===== src/rtl/syn_cnt_pkg.sv =====
// Shared definitions for the parametrised up/down counter: limit-mode
// encodings and the clamp helper used by the load path and parameter checks.
package syn_cnt_pkg;

    localparam int CNT_WRAP = 0;
    localparam int CNT_SAT  = 1;

    // Largest unsigned value representable in 'width' bits (width 1..32).
    function automatic logic [31:0] width_max(input int width);
        return (width >= 32) ? 32'hFFFF_FFFF : ((32'd1 << width) - 32'd1);
    endfunction

    // Limit 'value' to the inclusive range 0..max.
    function automatic logic [31:0] clamp_val(input logic [31:0] value, input logic [31:0] max);
        return (value > max) ? max : value;
    endfunction

endpackage


===== src/rtl/syn_updown_next.sv =====
// Combinational next-state logic for the up/down counter. Priority is
// clr > load > en > hold; the limit flags are only raised by a count step
// that hits a range end, so ovf and unf can never be high together.
module syn_updown_next
    import syn_cnt_pkg::*;
#(
    parameter int          WIDTH     = 8,
    parameter int unsigned MAX_VAL   = width_max(WIDTH),
    parameter int          SATURATE  = CNT_WRAP,
    parameter int unsigned RESET_VAL = 0
) (
    input  logic [WIDTH-1:0] q,
    input  logic             en,
    input  logic             up,
    input  logic             clr,
    input  logic             load,
    input  logic [WIDTH-1:0] load_val,
    output logic [WIDTH-1:0] q_next,
    output logic             ovf_next,
    output logic             unf_next
);

    localparam logic [WIDTH-1:0] MAX_Q   = WIDTH'(MAX_VAL);
    localparam logic [WIDTH-1:0] RESET_Q = WIDTH'(RESET_VAL);
    localparam logic [WIDTH-1:0] ZERO_Q  = '0;
    localparam logic [WIDTH-1:0] ONE_Q   = WIDTH'(1);

    // Out-of-range load values are pulled down to the top of the range.
    logic [WIDTH-1:0] load_clamped;
    assign load_clamped = WIDTH'(clamp_val(32'(load_val), MAX_VAL));

    // Select the next count and the limit-event flags for this edge.
    always_comb begin
        q_next   = q;
        ovf_next = 1'b0;
        unf_next = 1'b0;
        if (clr) begin
            q_next = RESET_Q;
        end else if (load) begin
            q_next = load_clamped;
        end else if (en) begin
            if (up) begin
                if (q == MAX_Q) begin
                    ovf_next = 1'b1;
                    q_next   = (SATURATE == CNT_SAT) ? MAX_Q : ZERO_Q;
                end else begin
                    q_next = q + ONE_Q;
                end
            end else begin
                if (q == ZERO_Q) begin
                    unf_next = 1'b1;
                    q_next   = (SATURATE == CNT_SAT) ? ZERO_Q : MAX_Q;
                end else begin
                    q_next = q - ONE_Q;
                end
            end
        end
    end

endmodule


===== src/rtl/syn_updown_cnt.sv =====
// Parametrised up/down counter with wrap or saturate limits, synchronous
// clear/load, and registered terminal-count and over/underflow flags.
// at_max/at_min are computed from the next count so they line up with q.
module syn_updown_cnt
    import syn_cnt_pkg::*;
#(
    parameter int          WIDTH     = 8,
    parameter int unsigned MAX_VAL   = width_max(WIDTH),
    parameter int          SATURATE  = CNT_WRAP,
    parameter int unsigned RESET_VAL = 0
) (
    input  logic             clk,
    input  logic             rst,
    input  logic             clr,
    input  logic             load,
    input  logic [WIDTH-1:0] load_val,
    input  logic             en,
    input  logic             up,
    output logic [WIDTH-1:0] q,
    output logic             at_max,
    output logic             at_min,
    output logic             ovf,
    output logic             unf
);

    localparam logic [WIDTH-1:0] MAX_Q      = WIDTH'(MAX_VAL);
    localparam logic [WIDTH-1:0] RESET_Q    = WIDTH'(RESET_VAL);
    localparam logic             AT_MAX_RST = (RESET_Q == MAX_Q);
    localparam logic             AT_MIN_RST = (RESET_Q == '0);

    // Elaboration-time parameter sanity checks.
    if (WIDTH < 2 || WIDTH > 32) begin : g_bad_width
        $error("syn_updown_cnt: WIDTH must be in 2..32");
    end
    if (MAX_VAL < 1 || clamp_val(MAX_VAL, width_max(WIDTH)) != MAX_VAL) begin : g_bad_max
        $error("syn_updown_cnt: MAX_VAL must be in 1..2**WIDTH-1");
    end
    if (clamp_val(RESET_VAL, MAX_VAL) != RESET_VAL) begin : g_bad_reset
        $error("syn_updown_cnt: RESET_VAL must not exceed MAX_VAL");
    end

    logic [WIDTH-1:0] q_d, q_q;
    logic             ovf_d, ovf_q;
    logic             unf_d, unf_q;
    logic             at_max_d, at_max_q;
    logic             at_min_d, at_min_q;

    syn_updown_next #(
        .WIDTH     (WIDTH),
        .MAX_VAL   (MAX_VAL),
        .SATURATE  (SATURATE),
        .RESET_VAL (RESET_VAL)
    ) u_next (
        .q        (q_q),
        .en       (en),
        .up       (up),
        .clr      (clr),
        .load     (load),
        .load_val (load_val),
        .q_next   (q_d),
        .ovf_next (ovf_d),
        .unf_next (unf_d)
    );

    // Terminal-count flags derived from the value about to be registered.
    always_comb begin
        at_max_d = (q_d == MAX_Q);
        at_min_d = (q_d == '0);
    end

    // Count and flag registers with asynchronous active-low reset.
    always_ff @(posedge clk or negedge rst) begin
        if (!rst) begin
            q_q      <= RESET_Q;
            ovf_q    <= 1'b0;
            unf_q    <= 1'b0;
            at_max_q <= AT_MAX_RST;
            at_min_q <= AT_MIN_RST;
        end else begin
            q_q      <= q_d;
            ovf_q    <= ovf_d;
            unf_q    <= unf_d;
            at_max_q <= at_max_d;
            at_min_q <= at_min_d;
        end
    end

    assign q      = q_q;
    assign ovf    = ovf_q;
    assign unf    = unf_q;
    assign at_max = at_max_q;
    assign at_min = at_min_q;

endmodule

===== config.mk =====
export PLATFORM = ihp-sg13g2
export DESIGN_NAME = syn_updown_cnt
export DESIGN_NICKNAME = d
export VERILOG_FILES = /design/src/rtl/syn_cnt_pkg.sv /design/src/rtl/syn_updown_next.sv /design/src/rtl/syn_updown_cnt.sv
export SDC_FILE = /design/constraint.sdc
export NUM_CORES = 1
export LEC_CHECK = 0
export ABC_AREA = 1
export CORE_AREA = 25 25 88 91
export CTS_CLUSTER_SIZE = 5
export DETAILED_ROUTE_END_ITERATION = 16
export DIE_AREA = 0 0 113 116
export DONT_BUFFER_PORTS = 1
export GPL_TIMING_DRIVEN = 0
export PLACE_DENSITY_LB_ADDON = 0.25
export SLEW_MARGIN = 20
export SYNTH_ARGS = -nofsm -noshare
export SYNTH_HDL_FRONTEND = slang
export SYNTH_SLANG_ARGS = --single-unit
export TNS_END_PERCENT = 5

===== constraint.sdc =====
create_clock -name clk -period 1.75 [get_ports clk]
set_input_delay 0.2625 -clock clk [delete_from_list [all_inputs] [get_ports clk]]
set_output_delay 0.2625 -clock clk [all_outputs]
set_load 0.03 [all_outputs]

===== ihp-sg13g2_excerpts/config.mk =====
# From ihp-sg13g2/config.mk (excerpt)
# A value set with ?= is a default, which the design's own settings replace.
export DONT_USE_CELLS += \
sg13g2_lgcp_1 \
sg13g2_sighold \
sg13g2_slgcp_1 \
sg13g2_dfrbp_2
export IO_PLACER_V ?= Metal2
export IO_PLACER_H ?= Metal3
export MIN_ROUTING_LAYER    ?= Metal2
export MAX_ROUTING_LAYER    ?= Metal5

===== ihp-sg13g2_excerpts/tech.lef =====
# From ihp-sg13g2/lef/sg13g2_tech.lef (excerpt)
LAYER Metal2
  TYPE ROUTING ;
  DIRECTION VERTICAL ;
  PITCH 0.48 ;
  WIDTH 0.20 ;
END Metal2
LAYER Metal3
  TYPE ROUTING ;
  DIRECTION HORIZONTAL ;
  PITCH 0.42 ;
  WIDTH 0.20 ;
END Metal3
LAYER Metal4
  TYPE ROUTING ;
  DIRECTION VERTICAL ;
  PITCH 0.48 ;
  WIDTH 0.20 ;
END Metal4
LAYER Metal5
  TYPE ROUTING ;
  DIRECTION HORIZONTAL ;
  PITCH 0.42 ;
  WIDTH 0.20 ;
END Metal5
# From ihp-sg13g2/lef/sg13g2_stdcell.lef (excerpt)
SITE CoreSite
  CLASS CORE ;
  SIZE 0.48 BY 3.78 ;
END CoreSite

===== ihp-sg13g2_excerpts/setRC.tcl =====
# From ihp-sg13g2/setRC.tcl (excerpt)
# kohm/um and pF/um, for estimates until the routed wires are extracted.
set_layer_rc -layer Metal2 -resistance 2.53519E-03 -capacitance 1.69121E-04
set_layer_rc -layer Metal3 -resistance 1.54329E-03 -capacitance 1.82832E-04
set_layer_rc -layer Metal4 -resistance 6.31424E-04 -capacitance 1.66454E-04
set_layer_rc -layer Metal5 -resistance 6.84051E-04 -capacitance 8.57431E-05
set_wire_rc -signal -resistance 2.07259E-03 -capacitance 1.73072E-04
set_wire_rc -clock -resistance 2.48603E-03 -capacitance 1.44812E-04

===== ihp-sg13g2_excerpts/cells.lib =====
/* An excerpt, not the whole library; the values are those that the flow read. Cells: for some kinds
   of gate, the type with the most instances after synthesis. It also covers part of the worst setup
   path after synthesis. Delay tables are given for some arcs of that path, cut to the rows and
   columns near its slews and loads. The other tables are samples, cut to their first index points.
   Other cells, attributes and tables are omitted. */
/* ihp-sg13g2/lib/sg13g2_stdcell_typ_1p20V_25C.lib */
library (sg13g2_stdcell_typ_1p20V_25C) {
  delay_model : table_lookup;
  capacitive_load_unit (1,pf);
  leakage_power_unit : "1pW";
  time_unit : "1ns";
  voltage_unit : "1V";
  nom_temperature : 25;
  nom_voltage : 1.2;
  operating_conditions (sg13g2_stdcell_typ_1p20V_25C) {
    process : 1;
    temperature : 25;
    voltage : 1.2;
  }
  lu_table_template (TIMING_DELAY_7x7ds1) {
    variable_1 : input_net_transition;
    variable_2 : total_output_net_capacitance;
  }
  power_lut_template (passive_POWER_7x1ds1) {
    variable_1 : input_transition_time;
  }
  cell (sg13g2_a21oi_1) {
    area : 9.072;
    cell_leakage_power : 114.477;
    pin (Y) {
      direction : "output";
      function : "!((A1*A2)+B1)";
    }
    pin (A1) {
      direction : "input";
      capacitance : 0.00301392;
    }
    pin (A2) {
      direction : "input";
      capacitance : 0.00304949;
    }
    pin (B1) {
      direction : "input";
      capacitance : 0.00287829;
    }
  }
  cell (sg13g2_dfrbpq_1) {
    area : 48.9888;
    cell_leakage_power : 510.516;
    pin (Q) {
      direction : "output";
      function : "IQ";
      timing () {
        related_pin : "CLK";
        timing_sense : non_unate;
        timing_type : rising_edge;
        cell_rise (TIMING_DELAY_7x7ds1) {
          index_1 ("0.0186, 0.0966");
          index_2 ("0.039, 0.0648, 0.108");
          values ( \
            "0.264872, 0.336742, 0.456284", \
            "0.303134, 0.374646, 0.494267" \
          );
        }
      }
    }
    pin (CLK) {
      direction : "input";
      capacitance : 0.00276968;
      internal_power () {
        rise_power (passive_POWER_7x1ds1) {
          index_1 ("0.0186, 0.0966, 0.174");
          values ( \
            "0.0110468, 0.0106605, 0.0106869" \
          );
        }
      }
    }
    pin (D) {
      direction : "input";
      capacitance : 0.00141962;
    }
    pin (RESET_B) {
      direction : "input";
      capacitance : 0.00508666;
    }
    ff (IQ,IQN) {
      clear : "RESET_B'";
      clocked_on : "CLK";
      next_state : "D";
    }
  }
  cell (sg13g2_inv_1) {
    area : 5.4432;
    cell_leakage_power : 63.0032;
    pin (Y) {
      direction : "output";
      function : "!(A)";
    }
    pin (A) {
      direction : "input";
      capacitance : 0.00286745;
    }
  }
  cell (sg13g2_nand2_1) {
    area : 7.2576;
    cell_leakage_power : 81.2456;
    pin (Y) {
      direction : "output";
      function : "!(A*B)";
      timing () {
        related_pin : "A";
        timing_sense : negative_unate;
        timing_type : combinational;
        cell_rise (TIMING_DELAY_7x7ds1) {
          index_1 ("0.0186, 0.0966, 0.174");
          index_2 ("0.001, 0.0234, 0.039");
          values ( \
            "0.022718, 0.0868603, 0.130096", \
            "0.0437056, 0.129513, 0.174291", \
            "0.0541793, 0.163308, 0.213434" \
          );
        }
        cell_fall (TIMING_DELAY_7x7ds1) {
          index_1 ("0.0186, 0.0966, 0.174, 0.3294");
          index_2 ("0.001, 0.0234");
          values ( \
            "0.0301493, 0.124142", \
            "0.0529312, 0.165599", \
            "0.0657727, 0.201198", \
            "0.083334, 0.257155" \
          );
        }
      }
    }
    pin (A) {
      direction : "input";
      capacitance : 0.00288593;
    }
    pin (B) {
      direction : "input";
      capacitance : 0.00297812;
    }
  }
  cell (sg13g2_nor2_2) {
    area : 10.8864;
    pin (Y) {
      direction : "output";
      function : "!(A+B)";
      timing () {
        related_pin : "A";
        timing_sense : negative_unate;
        timing_type : combinational;
        cell_rise (TIMING_DELAY_7x7ds1) {
          index_1 ("0.0186, 0.0966, 0.174");
          index_2 ("0.001, 0.0234, 0.039");
          values ( \
            "0.0393946, 0.106203, 0.15156", \
            "0.0627281, 0.136898, 0.183051", \
            "0.0745904, 0.16073, 0.209575" \
          );
        }
      }
    }
    pin (A) {
      direction : "input";
      capacitance : 0.00580332;
    }
    pin (B) {
      direction : "input";
      capacitance : 0.00560432;
    }
  }
  cell (sg13g2_nor2b_1) {
    area : 9.072;
    cell_leakage_power : 130.258;
    pin (Y) {
      direction : "output";
      function : "!(A+!B_N)";
    }
    pin (A) {
      direction : "input";
      capacitance : 0.00292348;
    }
    pin (B_N) {
      direction : "input";
      capacitance : 0.00226593;
    }
  }
  cell (sg13g2_nor2b_2) {
    area : 12.7008;
    pin (Y) {
      direction : "output";
      function : "!(A+!B_N)";
      timing () {
        related_pin : "A";
        timing_sense : negative_unate;
        timing_type : combinational;
        cell_fall (TIMING_DELAY_7x7ds1) {
          index_1 ("0.0186, 0.0966");
          index_2 ("0.001, 0.0468");
          values ( \
            "0.0200522, 0.0762119", \
            "0.0392955, 0.122412" \
          );
        }
      }
    }
    pin (A) {
      direction : "input";
      capacitance : 0.00567165;
    }
    pin (B_N) {
      direction : "input";
      capacitance : 0.00268047;
    }
  }
}

Yosys cells after proc, flatten, opt, wreduce, memory -nomap -nowiden:

Cells that the tools add are included.
W data, S select, Z words.

* input port bits: 14
* logic and storage cells: 27
* bits in registers: 12
* output and inout port bits: 12

* reductions and logical operators: 2
* muxes and demuxes: 16
* add/subtract/negate cells: 2
* equality and inequality tests: 2

Operator list (number)
* $mux W8: 6
* $eq A8 B8 Y1 const B: 2
* $logic_not A8 Y1: 2
* $mux W1: 10
* $add A8 B1 Y8 const B: 1
* $sub A8 B1 Y8 const B: 1

Depth between registers and ports, before layout:

* depth in word-level cells: 7
* gate-level depth with buffers: 13
* mapped depth without buffers: 13

By module:

A second synthesis with hierarchy kept.

* cells, all modules: 123
* area total of the unflattened synthesis: 1496.9 um2

By module, submodules not included
* syn_updown_cnt: times used 1, cells each 38, area an instance 763.9 um2, sequential area each 587.9 um2
* syn_updown_next: times used 1, cells each 85, area an instance 733.0 um2, sequential area each 0.0 um2

Worst setup path before layout:

No wires, ideal clock.

* kind: reg2reg
* start: register q_q[0] (netlist: q[0])
* end: register at_min_q (netlist: at_min)
* library setup time: 0.120 ns
* arrival time: 1.002 ns
* required time: 1.630 ns
* period minus slack after synthesis: 1.122 ns
* path slack: 0.628 ns
* path buffers: 0
* stages on the path, launching flop included: 14
* cell sequence: dfrbpq_1 > nand2_1 > nor2b_1 > nand2_1 > nand2_1 > nand2_1 > nand2_1 > nand2_1 > nor2b_1 > nor2b_2 > nor2_2 > nand2_1 > nor2b_1 > nand2_1

* longest elaborated chain between the ends: 7
* elaborated cells between the ends (all ways): 11

Ends and longest elaborated chain
* start, declared: RTL line syn_updown_cnt.sv:42 `logic [WIDTH-1:0] q_d, q_q;`
* start signal, assigned: RTL line syn_updown_cnt.sv:80 `q_q <= q_d;`
* $sub A8 B1 Y8, or another cell as far along: RTL line syn_updown_next.sv:54 `q_next = q - ONE_Q;`
* $mux W8, on equally long branches: RTL line syn_updown_next.sv:50, syn_updown_next.sv:43
* $mux W8 (*): RTL line syn_updown_next.sv:42 `if (up) begin`
* $mux W8 (*): RTL line syn_updown_next.sv:41 `end else if (en) begin`
* $mux W8 (*): RTL line syn_updown_next.sv:39 `end else if (load) begin`
* $mux W8 (*): RTL line syn_updown_next.sv:37 `if (clr) begin`
* net q_d[3]: RTL line syn_updown_cnt.sv:42
* $logic_not A8 Y1 (*): RTL line syn_updown_cnt.sv:68 `at_min_d = (q_d == '0);`
* end signal, assigned: RTL line syn_updown_cnt.sv:84 `at_min_q <= at_min_d;`
* end, declared: RTL line syn_updown_cnt.sv:46 `logic at_min_d, at_min_q;`

Mark *: on every way through the listed nets, which the timed path passes. The rest lies on a longest branch.

Worst setup path after layout:

* start: register q_q[0] (netlist: q[0])
* end: register at_max_q (netlist: at_max)

* longest elaborated chain between the ends: 7
* elaborated cells between the ends (all ways): 11

Ends and longest elaborated chain
* $sub A8 B1 Y8, or another cell as far along: RTL line syn_updown_next.sv:54
* $mux W8, on equally long branches: RTL line syn_updown_next.sv:50, syn_updown_next.sv:43
* $mux W8 (*): RTL line syn_updown_next.sv:42
* $mux W8 (*): RTL line syn_updown_next.sv:41
* $mux W8 (*): RTL line syn_updown_next.sv:39
* $mux W8 (*): RTL line syn_updown_next.sv:37
* net q_d[7]: RTL line syn_updown_cnt.sv:42
* $eq A8 B8 Y1 (*): RTL line syn_updown_cnt.sv:67 `at_max_d = (q_d == MAX_Q);`
* net at_max_d: RTL line syn_updown_cnt.sv:45 `logic at_max_d, at_max_q;`
* end signal, assigned: RTL line syn_updown_cnt.sv:83 `at_max_q <= at_max_d;`
* end, declared: RTL line syn_updown_cnt.sv:45

Marks and branches as above.

The excerpt's cells in the synthesized netlist:

Cells by type
* nand2_1: number 37, total area 268.5 um2
* inv_1: number 21, total area 114.3 um2
* dfrbpq_1: number 12, total area 587.9 um2
* a21oi_1: number 11, total area 99.8 um2
* nor2b_1: number 7, total area 63.5 um2
* nor2_2: number 3, total area 32.7 um2
* nor2b_2: number 1, total area 12.7 um2
* other types (13): number 36, total area 359.3 um2
* all cells: number 128, total area 1538.6 um2

Cell delays on the worst setup path before layout:

No wires, ideal clock.

* kind: reg2reg
* launch clock arrival: 0.0000 ns

Arc by arc
* dfrbpq_1: pins CLK -> Q, edges rise -> rise, slew at the input 0.0000 ns, output load 0.0526 pF, arc delay 0.2936 ns
* nand2_1: pins A -> Y, edges rise -> fall, slew at the input 0.2200 ns, output load 0.0057 pF, arc delay 0.1015 ns
* nor2b_1: pins A -> Y, edges fall -> rise, slew at the input 0.0777 ns, output load 0.0029 pF, arc delay 0.0649 ns
* nand2_1: pins A -> Y, edges rise -> fall, slew at the input 0.0548 ns, output load 0.0057 pF, arc delay 0.0622 ns
* nand2_1: pins A -> Y, edges fall -> rise, slew at the input 0.0644 ns, output load 0.0058 pF, arc delay 0.0517 ns
* nand2_1: pins A -> Y, edges rise -> fall, slew at the input 0.0493 ns, output load 0.0028 pF, arc delay 0.0475 ns
* nand2_1: pins A -> Y, edges fall -> rise, slew at the input 0.0347 ns, output load 0.0029 pF, arc delay 0.0330 ns
* nand2_1: pins A -> Y, edges rise -> fall, slew at the input 0.0503 ns, output load 0.0028 pF, arc delay 0.0478 ns
* nor2b_1: pins A -> Y, edges fall -> rise, slew at the input 0.0349 ns, output load 0.0058 pF, arc delay 0.0693 ns
* nor2b_2: pins A -> Y, edges rise -> fall, slew at the input 0.0693 ns, output load 0.0095 pF, arc delay 0.0462 ns
* nor2_2: pins A -> Y, edges fall -> rise, slew at the input 0.0330 ns, output load 0.0029 pF, arc delay 0.0496 ns
* nand2_1: pins A -> Y, edges rise -> fall, slew at the input 0.0364 ns, output load 0.0028 pF, arc delay 0.0435 ns
* nor2b_1: pins A -> Y, edges fall -> rise, slew at the input 0.0325 ns, output load 0.0029 pF, arc delay 0.0510 ns
* nand2_1: pins A -> Y, edges rise -> fall, slew at the input 0.0459 ns, output load 0.0014 pF, arc delay 0.0400 ns

* arrival time: 1.0018 ns
* required time: 1.6299 ns
* path slack: 0.6281 ns

==> reports/qor.csv <==
metric,value,unit
run_status,"complete, no violations",
die_w,113,µm
tritoncts,built,
grt_util_all_layers,3.46,%
tritoncts_num_sinks,12,
place.gp.congestion,0.481,
floorplan.tapcells,0,
initial_core_util,38.4,%
crit_required,1.79,ns
fin_tns_setup,0,ns
arrival,1.37,ns
setup-violations-final,0,
irDropWorstVdd,2.25,mV
worst_slew_pin_slew,0.255,ns
hold_buffers,0,
placedInstanceArea,1560,µm²
grt_remaining_overflow,0,
syn_nets,142,
highest_clock_rate,754,MHz
power_per_unit_of_standard_cell_area,362,nW/µm²
yosysSeqAreaShare,38.2,%
port-buffer-count,0,
grt_start_max_net_pins,13,
grt_pass1_vias,748,
final_util,39.6,%
hold_violations,0,
synth.avg_cell_area,12.0,µm²
synth-warning-count,1,
p_leak,152,nW
floorplan.core_area,4010,µm²
post_drt_wl_per_cell,22.7,µm
syn_area,1540,µm²
cts_resized,0,
clock_path_buffers,2,
insertedDiodeCount,0,
stdcell_area,1590,µm²
post-place-ws,0.340,ns
vias,731,
switching_power,0.124,mW
drt_first_pass_iters,4,
cap_viol_max_count,0,
timing.critical_path.from,q[0]$_DFF_PN0_,
synth_top_cell_by_area,sg13g2_dfrbpq_1,
final-max-slew-violation-count,0,
htree_num_levels,1,
netlist.area_leader.share,38.2,%
critPathCaptureType,register,
detail_route.vias_per_cell,5.46,
synthCells,128,
path_max_fanout,6,
clkTransAtPathRegs,0.07,ns
clkPwrFrac,14.7,%
finalWorstPathRequiredPeriod,1.33,ns
class_of_the_most_critical_hold_timing_path,in -> async,
grt_first_pass_wirelength,4920,µm
synthTopCellsByArea,"sg13g2_dfrbpq_1 38%, sg13g2_nand2_1 17%, sg13g2_inv_1 7.4%",
rsz0062_at_grt,no,
fanout_violations,0,
finalNetCount,150,
synth.distinct_cells,20,
path_class,reg -> reg,
skew,0.00627,ns
pwr-share-seq,71.5,%
die-height,116,µm
worst_hold_slack,0.192,ns
worst_r2r_dst,at_max$_DFF_PN0_,
worstReg2RegStart,q[0]$_DFF_PN0_,
dr.first_iter.drc_count,39,
antenna_violating_nets_post_route,0,
boundaryPins,26,
fin_ws,0.424,ns
total_wirelength_of_the_detailed_routed_design,3040,µm
layout_worst_path_cycle_share,75.8,%
dieArea,13100,µm²
numCtsBuffers,3,
power_frac_comb,13.7,%
postCtsSetupBuffers,0,
report.power.total,0.575,mW
dp.cells,131,
drt_drc_violations_left,0,
max_slew_margin,89.8,%
row_count,17,
detailedPlacementHpwl,2640,µm
ff2ff_path_depth,8,
synthToLayoutAreaGrowth,3.18,%
synth_seq_cells,12,
net_switching_fraction_of_the_power,21.5,%
p_int,0.451,mW
grt_antenna_before_repair,0,
critical_path.endpoint,at_max$_DFF_PN0_,
ctsRootBufferMaster,sg13g2_buf_2,
layoutNonFillerInstCount,134,
clock_latency,0.16,ns
startpoint_type,register,
reg2reg_setup_slack,0.42,ns
fraction_of_layout_instances_using_a_drive_strength_above_1,9.70,%
-- critical path, cell delays in order, from the launching register on --
cell and delay, ns:
sg13g2_dfrbpq_1 0.35, sg13g2_nand2_1 0.12, sg13g2_inv_1 0.08, sg13g2_nand4_1 0.18, sg13g2_nand2_1 0.10, sg13g2_nand3_1 0.09, sg13g2_a21oi_1 0.14, sg13g2_nand2_1 0.08
sg13g2_nor2_1 0.07
-- state kept, by name, indices dropped and copies added, names as in the netlist --
signal and flops:
at_max 1, at_min 1, ovf 1, q 8
unf 1
-- worst min path at each step --
stage	start	to	slack, ns
6_report	rst	q[3]$_DFF_PN0_	0.19
5_1_grt	rst	q[6]$_DFF_PN0_	0.18
4_1_cts	rst	q[6]$_DFF_PN0_	0.19
3_5_place_dp	rst	ovf$_DFF_PN0_	0.37
3_3_place_gp	rst	unf$_DFF_PN0_	0.37
2_1_floorplan	rst	at_max$_DFF_PN0_	0.36
-- logic make-up (layout without fill, tap and decap cells) --
group,after synthesis,count (layout),synth area share (%)
flops,12,12,38.2
buf+inv,24,30,9.79
simple gates,75,75,40.9
xor+xnor,2,2,1.89
compound gates,15,15,9.20
-- cell type report --
cell class	instances	area [µm²]
fillers	277	2420
repair buffers	3	21.8
clock buffers	3	27.2
inverters	22	122
plain buffers	2	29.0
flip-flops and latches	12	588
multi-input cells	92	800
-- cell usage after synthesis --
master	count
sg13g2_dfrbpq_1	12
sg13g2_nor2b_2	1
sg13g2_xnor2_1	2
sg13g2_inv_1	21
sg13g2_o21ai_1	3
sg13g2_nor2_1	5
sg13g2_a21oi_2	1
sg13g2_nand2b_1	2
sg13g2_nor2b_1	7
sg13g2_nor2_2	3
sg13g2_nand3b_1	1
sg13g2_nand3_1	12
sg13g2_buf_4	2
sg13g2_nand4_1	2
sg13g2_nand2_2	1
sg13g2_nor3_2	1
sg13g2_a21oi_1	11
sg13g2_nand2_1	37
sg13g2_inv_2	1
sg13g2_nor3_1	3
-- layer usage --
layer	GRT usage, %	wire length [µm]
Metal2	9.56	1780
Metal3	4.76	1210
Metal4	0	53
Metal5	0	0
-- power by group through the flow --
stage	Clock [mW]	Sequential, mW	Combinational, mW
after floorplan	0	0.413	0.0655
after global placement	0	0.418	0.0762
after detailed placement	0	0.419	0.0793
after CTS	0.0889	0.412	0.0797
after global routing	0.0995	0.413	0.0928
final	0.0846	0.411	0.0789
-- placed cells by master, fill, tap and decap left out --
cell type        instances
sg13g2_inv_2             1
sg13g2_nand3b_1          1
sg13g2_buf_4             2
sg13g2_a21oi_1          11
sg13g2_nor2b_1           7
sg13g2_nor3_2            1
sg13g2_nor2_2            3
sg13g2_nand2_2           1
sg13g2_a21oi_2           1
sg13g2_buf_2             3
sg13g2_nor2b_2           1
sg13g2_xnor2_1           2
sg13g2_nand3_1          12
sg13g2_nor3_1            3
sg13g2_buf_1             3
sg13g2_nand2_1          37
sg13g2_nor2_1            5
sg13g2_o21ai_1           3
sg13g2_dfrbpq_1         12
sg13g2_nand2b_1          2
sg13g2_nand4_1           2
sg13g2_inv_1            21
(Power assumes the default switching activity.)
